## config.mk

```make
export PLATFORM = ihp-sg13g2
export DESIGN_NAME = sv39_mmu_tlb
export DESIGN_NICKNAME = d
export VERILOG_FILES = /design/src/rtl/sv39_mmu_tlb_pkg.sv /design/src/rtl/sv39_mmu_tlb_tlb.sv /design/src/rtl/sv39_mmu_tlb.sv
export SDC_FILE = /design/constraint.sdc
export NUM_CORES = 2
export LEC_CHECK = 0
export BUFFER_PORTS_ARGS = -buffer_cell sg13g2_buf_2
export CAP_MARGIN = 20
export CORE_MARGIN = 20
export CORE_UTILIZATION = 40
export CTS_CLUSTER_DIAMETER = 50
export CTS_CLUSTER_SIZE = 7
export DETAILED_ROUTE_END_ITERATION = 8
export PLACE_DENSITY = 0.69
export REMOVE_ABC_BUFFERS = 1
export SYNTH_ARGS = -nofsm -noshare
export SYNTH_HDL_FRONTEND = slang
export SYNTH_SLANG_ARGS = --single-unit
export TNS_END_PERCENT = 5
```

## constraint.sdc

```tcl
create_clock -name clk -period 5.8 [get_ports clk]
set_clock_uncertainty 0.15 [all_clocks]
set_input_delay 0.87 -clock clk [delete_from_list [all_inputs] [get_ports clk]]
set_output_delay 0.87 -clock clk [all_outputs]
set_load 0.01 [all_outputs]
```

## src/rtl/sv39_mmu_tlb_pkg.sv

```systemverilog
// Shared types for the Sv39 translation unit: cbus request/response, satp, PTE, TLB entry.
// Latency: n/a (types and pure helper functions only).
// Backpressure: n/a.
package sv39_mmu_tlb_pkg;

    localparam int PAGE_SHIFT = 12;
    localparam int VPN_BITS   = 9;
    localparam int PPN_W      = 44;
    localparam int VPN_W      = 27;
    localparam logic [3:0] SATP_MODE_SV39 = 4'd8;

    typedef enum logic [2:0] {
        MSIZE1 = 3'd0,
        MSIZE2 = 3'd1,
        MSIZE4 = 3'd2,
        MSIZE8 = 3'd3
    } msize_t;

    typedef enum logic [3:0] {
        MLEN1  = 4'd0,
        MLEN2  = 4'd1,
        MLEN4  = 4'd3,
        MLEN8  = 4'd7,
        MLEN16 = 4'd15
    } mlen_t;

    typedef enum logic [1:0] {
        BURST_FIXED = 2'd0,
        BURST_INCR  = 2'd1,
        BURST_WRAP  = 2'd2
    } mburst_t;

    typedef struct packed {
        logic        valid;
        logic        is_write;
        logic [63:0] addr;
        msize_t      size;
        logic [7:0]  strobe;
        logic [63:0] data;
        mlen_t       len;
        mburst_t     burst;
    } cbus_req_t;

    typedef struct packed {
        logic        ready;
        logic        last;
        logic [63:0] data;
    } cbus_resp_t;

    typedef struct packed {
        logic [3:0]       mode;
        logic [15:0]      asid;
        logic [PPN_W-1:0] ppn;
    } satp_t;

    typedef struct packed {
        logic [9:0]       reserved;
        logic [PPN_W-1:0] ppn;
        logic [1:0]       rsw;
        logic             d;
        logic             a;
        logic             g;
        logic             u;
        logic             x;
        logic             w;
        logic             r;
        logic             v;
    } pte_t;

    // level: 0 = 4 KiB, 1 = 2 MiB, 2 = 1 GiB
    typedef struct packed {
        logic             valid;
        logic [VPN_W-1:0] vpn;
        logic [PPN_W-1:0] ppn;
        logic [1:0]       level;
    } tlb_entry_t;

    typedef enum logic [2:0] {
        S_IDLE  = 3'd0,
        S_WALK  = 3'd1,
        S_CHECK = 3'd2,
        S_PASS  = 3'd3,
        S_FAULT = 3'd4
    } mmu_state_t;

    // VPN bits that must match for an entry of the given level.
    function automatic logic [VPN_W-1:0] vpn_mask(input logic [1:0] level);
        case (level)
            2'd2:    return 27'h7FC_0000;
            2'd1:    return 27'h7FF_FE00;
            default: return 27'h7FF_FFFF;
        endcase
    endfunction

    // One 9-bit VPN field out of vaddr[38:12].
    function automatic logic [VPN_BITS-1:0] vpn_slice(input logic [VPN_W-1:0] vpn,
                                                      input logic [1:0] lvl);
        case (lvl)
            2'd2:    return vpn[26:18];
            2'd1:    return vpn[17:9];
            default: return vpn[8:0];
        endcase
    endfunction

    // Superpage leaves take their low PPN fields from the virtual address.
    function automatic logic [63:0] make_paddr(input logic [PPN_W-1:0] ppn,
                                               input logic [1:0] level,
                                               input logic [29:0] vaddr);
        logic [PPN_W-1:0] p;
        p = ppn;
        if (level >= 2'd1) p[8:0]  = vaddr[20:12];
        if (level >= 2'd2) p[17:9] = vaddr[29:21];
        return {8'b0, p, vaddr[11:0]};
    endfunction

endpackage

```

## src/rtl/sv39_mmu_tlb_tlb.sv

```systemverilog
// Fully-associative TLB: combinational lookup, fill into first free slot or round-robin victim.
// Latency: lookup 0 cycles; fill/flush take effect on the next clock edge.
// Backpressure: none; flush has priority over a fill in the same cycle.
// Ports: lookup_vaddr -> hit/paddr; fill_* write one entry; flush clears all valid bits.
module mmu_tlb
    import sv39_mmu_tlb_pkg::*;
#(
    parameter int TLB_ENTRIES = 8
) (
    input  logic             clk,
    input  logic             reset_n,
    input  logic [38:0]      lookup_vaddr,
    output logic             hit,
    output logic [63:0]      paddr,
    input  logic             fill,
    input  logic [VPN_W-1:0] fill_vpn,
    input  logic [PPN_W-1:0] fill_ppn,
    input  logic [1:0]       fill_level,
    input  logic             flush
);

    localparam int IDX_W = (TLB_ENTRIES > 1) ? $clog2(TLB_ENTRIES) : 1;

    tlb_entry_t       entries [TLB_ENTRIES];
    logic [IDX_W-1:0] victim;
    logic [IDX_W-1:0] free_idx;
    logic             free_found;
    logic [IDX_W-1:0] fill_idx;
    logic [VPN_W-1:0] lookup_vpn;

    assign lookup_vpn = lookup_vaddr[38:12];

    // Scan downwards so the lowest-index match wins.
    always_comb begin
        hit   = 1'b0;
        paddr = '0;
        for (int i = TLB_ENTRIES - 1; i >= 0; i--) begin
            if (entries[i].valid &&
                ((entries[i].vpn & vpn_mask(entries[i].level)) ==
                 (lookup_vpn & vpn_mask(entries[i].level)))) begin
                hit   = 1'b1;
                paddr = make_paddr(entries[i].ppn, entries[i].level, lookup_vaddr[29:0]);
            end
        end
    end

    always_comb begin
        free_found = 1'b0;
        free_idx   = '0;
        for (int i = TLB_ENTRIES - 1; i >= 0; i--) begin
            if (!entries[i].valid) begin
                free_found = 1'b1;
                free_idx   = IDX_W'(i);
            end
        end
    end

    assign fill_idx = free_found ? free_idx : victim;

    always_ff @(posedge clk or negedge reset_n) begin
        if (!reset_n) begin
            for (int i = 0; i < TLB_ENTRIES; i++) begin
                entries[i] <= '0;
            end
            victim <= '0;
        end else if (flush) begin
            for (int i = 0; i < TLB_ENTRIES; i++) begin
                entries[i].valid <= 1'b0;
            end
        end else if (fill) begin
            entries[fill_idx] <= '{valid: 1'b1, vpn: fill_vpn, ppn: fill_ppn, level: fill_level};
            // Pointer moves on every fill, even one that landed in a free slot.
            if (victim == IDX_W'(TLB_ENTRIES - 1)) begin
                victim <= '0;
            end else begin
                victim <= victim + IDX_W'(1);
            end
        end
    end

endmodule

```

## src/rtl/sv39_mmu_tlb.sv

```systemverilog
// Sv39 translation between pipeline port (ireq/iresp) and memory (oreq/oresp) with TLB and walker.
// Latency: bypass 0 cycles; TLB hit 1 bubble cycle; miss 2 cycles per PTE level plus the access.
// Backpressure: iresp mirrors oresp in bypass/PASS; walker waits on oresp.ready && oresp.last.
// Ports: satp/priviledgeMode select translation; sfence flushes; page_fault/fault_vaddr report faults.
module sv39_mmu_tlb
    import sv39_mmu_tlb_pkg::*;
#(
    parameter int TLB_ENTRIES   = 8,
    parameter int FLUSH_ON_SATP = 1
) (
    input  logic        clk,
    input  logic        reset_n,
    input  cbus_req_t   ireq,
    output cbus_resp_t  iresp,
    output cbus_req_t   oreq,
    input  cbus_resp_t  oresp,
    input  satp_t       satp,
    input  logic [1:0]  priviledgeMode,
    input  logic        sfence,
    output logic        page_fault,
    output logic [63:0] fault_vaddr
);

    mmu_state_t  state;
    cbus_req_t   req_q;
    logic [63:0] paddr_q;
    logic [63:0] pte_addr;
    logic [1:0]  lvl;
    pte_t        pte_q;
    logic        kill;
    logic [63:0] fault_vaddr_q;
    satp_t       satp_q;

    logic        active;
    logic        satp_chg;
    logic        flush;
    logic        tlb_hit;
    logic [63:0] tlb_paddr;
    logic        pte_bad;
    logic        pte_leaf;
    logic        misaligned;
    logic        to_fault;
    logic        do_fill;
    logic        pte_unused;

    assign active   = (satp.mode == SATP_MODE_SV39) && (priviledgeMode != 2'b11);
    assign satp_chg = (FLUSH_ON_SATP != 0) && (satp != satp_q);
    assign flush    = sfence || satp_chg;

    // U/A/D/G are left to the pipeline.
    assign pte_unused = ^{pte_q.reserved, pte_q.rsw, pte_q.d, pte_q.a, pte_q.g, pte_q.u};

    assign pte_bad    = !pte_q.v || (!pte_q.r && pte_q.w);
    assign pte_leaf   = pte_q.r || pte_q.x;
    assign misaligned = ((lvl == 2'd1) && (|pte_q.ppn[8:0])) ||
                        ((lvl == 2'd2) && (|pte_q.ppn[17:0]));
    assign to_fault   = (state == S_CHECK) &&
                        (pte_bad || (pte_leaf && misaligned) || (!pte_leaf && lvl == 2'd0));
    // A flush seen during the walk (kill) drops the fill but not the translation.
    assign do_fill    = (state == S_CHECK) && !pte_bad && pte_leaf && !misaligned && !kill;

    mmu_tlb #(
        .TLB_ENTRIES (TLB_ENTRIES)
    ) u_tlb (
        .clk          (clk),
        .reset_n      (reset_n),
        .lookup_vaddr (ireq.addr[38:0]),
        .hit          (tlb_hit),
        .paddr        (tlb_paddr),
        .fill         (do_fill),
        .fill_vpn     (req_q.addr[38:12]),
        .fill_ppn     (pte_q.ppn),
        .fill_level   (lvl),
        .flush        (flush)
    );

    always_ff @(posedge clk or negedge reset_n) begin
        if (!reset_n) begin
            state         <= S_IDLE;
            req_q         <= '0;
            paddr_q       <= '0;
            pte_addr      <= '0;
            lvl           <= 2'd0;
            pte_q         <= '0;
            kill          <= 1'b0;
            fault_vaddr_q <= '0;
            satp_q        <= '0;
        end else begin
            satp_q <= satp;
            if (flush && (state == S_WALK || state == S_CHECK)) begin
                kill <= 1'b1;
            end
            if (to_fault) begin
                fault_vaddr_q <= req_q.addr;
            end
            case (state)
                S_IDLE: begin
                    if (ireq.valid && active) begin
                        req_q <= ireq;
                        if (tlb_hit) begin
                            paddr_q <= tlb_paddr;
                            state   <= S_PASS;
                        end else begin
                            lvl      <= 2'd2;
                            kill     <= 1'b0;
                            pte_addr <= {8'b0, satp.ppn, 12'b0} +
                                        {52'b0, vpn_slice(ireq.addr[38:12], 2'd2), 3'b0};
                            state    <= S_WALK;
                        end
                    end
                end
                S_WALK: begin
                    if (oresp.ready && oresp.last) begin
                        pte_q <= pte_t'(oresp.data);
                        state <= S_CHECK;
                    end
                end
                S_CHECK: begin
                    if (to_fault) begin
                        state <= S_FAULT;
                    end else if (pte_leaf) begin
                        paddr_q <= make_paddr(pte_q.ppn, lvl, req_q.addr[29:0]);
                        state   <= S_PASS;
                    end else begin
                        lvl      <= lvl - 2'd1;
                        pte_addr <= {8'b0, pte_q.ppn, 12'b0} +
                                    {52'b0, vpn_slice(req_q.addr[38:12], lvl - 2'd1), 3'b0};
                        state    <= S_WALK;
                    end
                end
                S_PASS: begin
                    if (!ireq.valid || (oresp.ready && oresp.last)) begin
                        state <= S_IDLE;
                    end
                end
                S_FAULT: begin
                    state <= S_IDLE;
                end
                default: begin
                    state <= S_IDLE;
                end
            endcase
        end
    end

    // Bus outputs decode straight from registered state; nothing leaks out while in reset.
    always_comb begin
        oreq  = '0;
        iresp = '0;
        if (reset_n) begin
            case (state)
                S_IDLE: begin
                    if (!active) begin
                        oreq  = ireq;
                        iresp = oresp;
                    end
                end
                S_WALK: begin
                    oreq.valid    = 1'b1;
                    oreq.is_write = 1'b0;
                    oreq.addr     = pte_addr;
                    oreq.size     = MSIZE8;
                    oreq.strobe   = 8'hFF;
                    oreq.len      = MLEN1;
                    oreq.burst    = BURST_FIXED;
                end
                S_PASS: begin
                    oreq       = req_q;
                    oreq.addr  = paddr_q;
                    // An abandoned request must not reach memory.
                    oreq.valid = req_q.valid && ireq.valid;
                    iresp      = oresp;
                end
                S_FAULT: begin
                    iresp.ready = 1'b1;
                    iresp.last  = 1'b1;
                end
                default: begin
                end
            endcase
        end
    end

    assign page_fault  = (state == S_FAULT);
    assign fault_vaddr = fault_vaddr_q;

endmodule

```

==> out/summary.txt <==
=================================================================================================
Full die area                                                                           0.282 mm2
Critical Path Source Type                                                            primary input
Num CTS Buffers                                                                               224
Outcome                                                                              finished with violations
Antenna violations before repair                                                                3
Most common cell type on the critical path                                           sg13g2_buf_2
Overflow left after global routing                                                              0
Post-Syn Area                                                                          0.0963 mm2
Metal3 routed WL                                                                           120 mm
Worst stage delay on the critical path                                                    0.45 ns
Hold slack final                                                                         0.127 ns
Crit path from                                                                            reset_n
Violation count after the first detailed-route iteration                                     2386
Min-Delay Endpoint                                                                   pte_addr[44]
Clk Latency, worst-skew pair                                                              0.43 ns
Placed Cells incl. Taps                                                                      5496
ANT nets after route                                                                            0
DRC viols                                                                                       0
Global placement routability congestion                                                     0.577
Minimum period implied by the final worst setup slack                                     4.38 ns
Worst flop-to-flop path endpoint                                                     u_tlb.entries[505]
Top library cells by usage in the layout, fill and taps aside                        sg13g2_dfrbpq_1, sg13g2_mux2_1, sg13g2_buf_1, sg13g2_buf_2, sg13g2_o21ai_1
Die boundary height                                                                        531 um
Setup TNS Final                                                                              0 ns
Actual transition at the worst max-transition pin                                         1.13 ns
Effective utilization at floorplan                                                          40.3%
Number of distinct library cell variants in the gate-level netlist after synthesis             35
Count of vias placed by the detailed router                                                 39900
Cell type with the largest total area after synthesis                                sg13g2_dfrbpq_1
Vias in the first global route                                                              41200
Maximum frequency from static timing analysis                                           0.229 GHz
Worst-path cell chain                                                                buf_2 -> inv_1 -> nor3_1 -> and2_1 -> or2_1 -> buf_2 -> buf_1 -> buf_1 -> and2_1 -> buf_2
Well tap count                                                                                  0
Final setup violation count                                                                     0
TritonCTS clock tree                                                                        built
Synth Register Bits                                                                          1033
Cell type group with the largest total delay on the critical path                    simple AND/OR/NAND/NOR gates
Non-filler cells in the finished layout                                                      5815
Final routed wire length divided by cell count                                            42.3 um
Sink Count                                                                                   1033
Clock root buffer                                                                    sg13g2_buf_16
Sum of net half-perimeters after detailed placement                                        193 mm
Detailed-router iteration count before antenna repair                                           5
H-tree depth                                                                                    5
Detailed-routed wire length on Metal4                                                     10.7 mm
Setup repair after global routing missed its margin                                            no
Routed wire length                                                                         246 mm
Arrival time of data at the critical path endpoint                                        3.36 ns
Most common cell after layout, fill and taps aside                                   sg13g2_dfrbpq_1
CORE AREA                                                                               0.239 mm2
Reg clk slew, reported paths                                                              0.02 ns
Portion of the clock cycle consumed by the worst path in the final layout                   75.4%
Largest net degree at the start of global routing                                              17
Tightest slew margin relative to the limit                                                  54.7%
Max-fanout violation count                                                                      1
Flop-to-flop setup slack                                                                  1.96 ns
Width of the chip                                                                          531 um
Standard-cell rows                                                                            129
Diode insertion count for antenna repair                                                        0
Max rail drop VDD                                                                       0.00755 V
Min-Delay Startpoint                                                                 pte_addr[44]
Mapped Cells                                                                                 4751
Area Growth Syn to Fin                                                                      16.7%
Highest-delay cell along the critical path                                           sg13g2_nor3_1
Metal2 Wirelength                                                                          115 mm
Share of synthesized area occupied by flip-flops and latches                                52.5%
Total count of hold-check failures in the final report                                          0
I/O pin cnt                                                                                   560
Area contributors post-synth                                                         sg13g2_dfrbpq_1, sg13g2_mux2_1, sg13g2_xor2_1, sg13g2_o21ai_1, sg13g2_a21oi_1
Violations in the final reports                                                      fanout limit
Warnings from Yosys                                                                             1
Worst hold path cell count                                                                      2
Max-slew violation count                                                                        0
Most frequently used flop master after synthesis                                     sg13g2_dfrbpq_1
Wire length of the first global-routing pass                                               349 mm
Power per standard cell area                                                           223 mW/mm2
# Post-CTS Setup Buffers                                                                        0
Bufs on Longest Clock Path                                                                      4
GRT Resource Usage Total                                                                    10.9%
Hold Buf Count CTS                                                                              0
CP Capture Type                                                                        output pin
Number of nets in the finished design                                                        6004
Fraction of final layout cells sized beyond drive strength 1                                16.1%
Number of instances resized during post-cts repair                                              0
Logic depth of the worst register-to-register path                                              9
Static power due to leakage                                                               8790 nW
Data required time of the worst path                                                      4.78 ns
Filler cell count                                                                           13200
Critical path type                                                                   primary input to output pin
Max Cap Violations                                                                              0
Startpoint of the worst register-to-register path                                      satp_q[49]
Buf/Inv on CP                                                                                   6
Synthesized area per cell                                                                20.3 um2
Post-detailed-route via-to-cell ratio                                                        6.86
Port bufs                                                                                     559
Top cell type's share of synthesized area                                                   52.5%
Hold WC Path Type                                                                    flip-flop to flip-flop
Peak fanout along the critical path                                                             8
Post-layout power                                                                         25.0 mW
=================================================================================================
## report_power, final
part	switching [mW]	internal (mW)	total (mW)
Clock	2.68	6.40	9.09
Sequential	0.689	11.2	11.9
Combinational	2.44	1.65	4.09
Total	5.81	19.2	25.0
## synthesized netlist by cell type (85+ instances only)
master	count
sg13g2_dfrbpq_1	1033
sg13g2_mux2_1	976
sg13g2_buf_1	301
sg13g2_o21ai_1	266
sg13g2_a21oi_1	260
sg13g2_nand2_1	224
sg13g2_xor2_1	207
sg13g2_inv_1	175
sg13g2_a22oi_1	152
sg13g2_and2_1	125
sg13g2_nor2b_1	102
sg13g2_nor2_1	98
sg13g2_nand3_1	93
sg13g2_buf_8	85
## worst register-to-register path, delay by kind of cell, from the launching register on
family | cells | stage delay (ns)
and+or+nand+nor | 5 | 2.36
buffers and inverters | 2 | 0.68
muxes | 1 | 0.22
DFF | 1 | 0.18
xor gates and xnor gates | 1 | 0.11
## registers in the layout (all words and copies together) (netlist names)
name           count
fault_vaddr       64
kill               1
state              3
req_q            147
pte_q             48
u_tlb.victim       3
paddr_q           56
lvl                2
pte_addr          53
satp_q            64
u_tlb.entries    592
## cell families (layout without fill, tap and decap cells)
family                 count (synthesis)  after routing  share of synthesized area, %
AO/OA/AOI/OAI                        749            749                          7.71
multiplexers                         976            976                          18.4
flip-flops                          1033           1033                          52.5
AND/OR/NAND/NOR                     1017           1017                          9.71
buffers and inverters                698           1762                          7.46
XOR/XNOR                             278            278                          4.19
## area by class of cell
| cell class | count | area (um2) | area share, % |
|---|---|---|---|
| Clock buffer | 262 | 11500 | 10.3 |
| Clock inverter | 57 | 405 | 0.360 |
| Timing Repair Buffer | 1267 | 10400 | 9.21 |
| Multi-Input combinational cell | 3020 | 38500 | 34.3 |
| Inverter | 176 | 960 | 0.854 |
| Sequential cell | 1033 | 50600 | 45.0 |
## metal layers
layer	vias up	global-route usage [%]	share of wire [%]
Metal4	51	0.579	4.3
Metal5	-	0.0551	0.31
Metal1	19300	-	-
Metal3	1288	19.2	49
Metal2	19300	24.3	47
## stage by stage
step,area (um2),worst slack [ns],utilization (%)
final,112000,1.42,47.0
after global placement,100000,1.09,42.0
after floorplan,90100,-2.98,-
after global routing,112000,1.23,47.0
after CTS,112000,1.37,47.0
after detailed placement,100000,1.04,42.0
## worst max-delay path by stage
stage / end / slack, ns / cells past startpoint
after floorplan: lvl[1] / -2.98 / 9
after global placement: u_tlb.entries[51] / 1.09 / 10
after detailed placement: u_tlb.entries[49] / 1.04 / 10
after CTS: iresp[55] / 1.37 / 10
after global routing: iresp[55] / 1.23 / 10
final: iresp[8] / 1.42 / 10
Note: power is estimated with default switching activity, not from simulation.
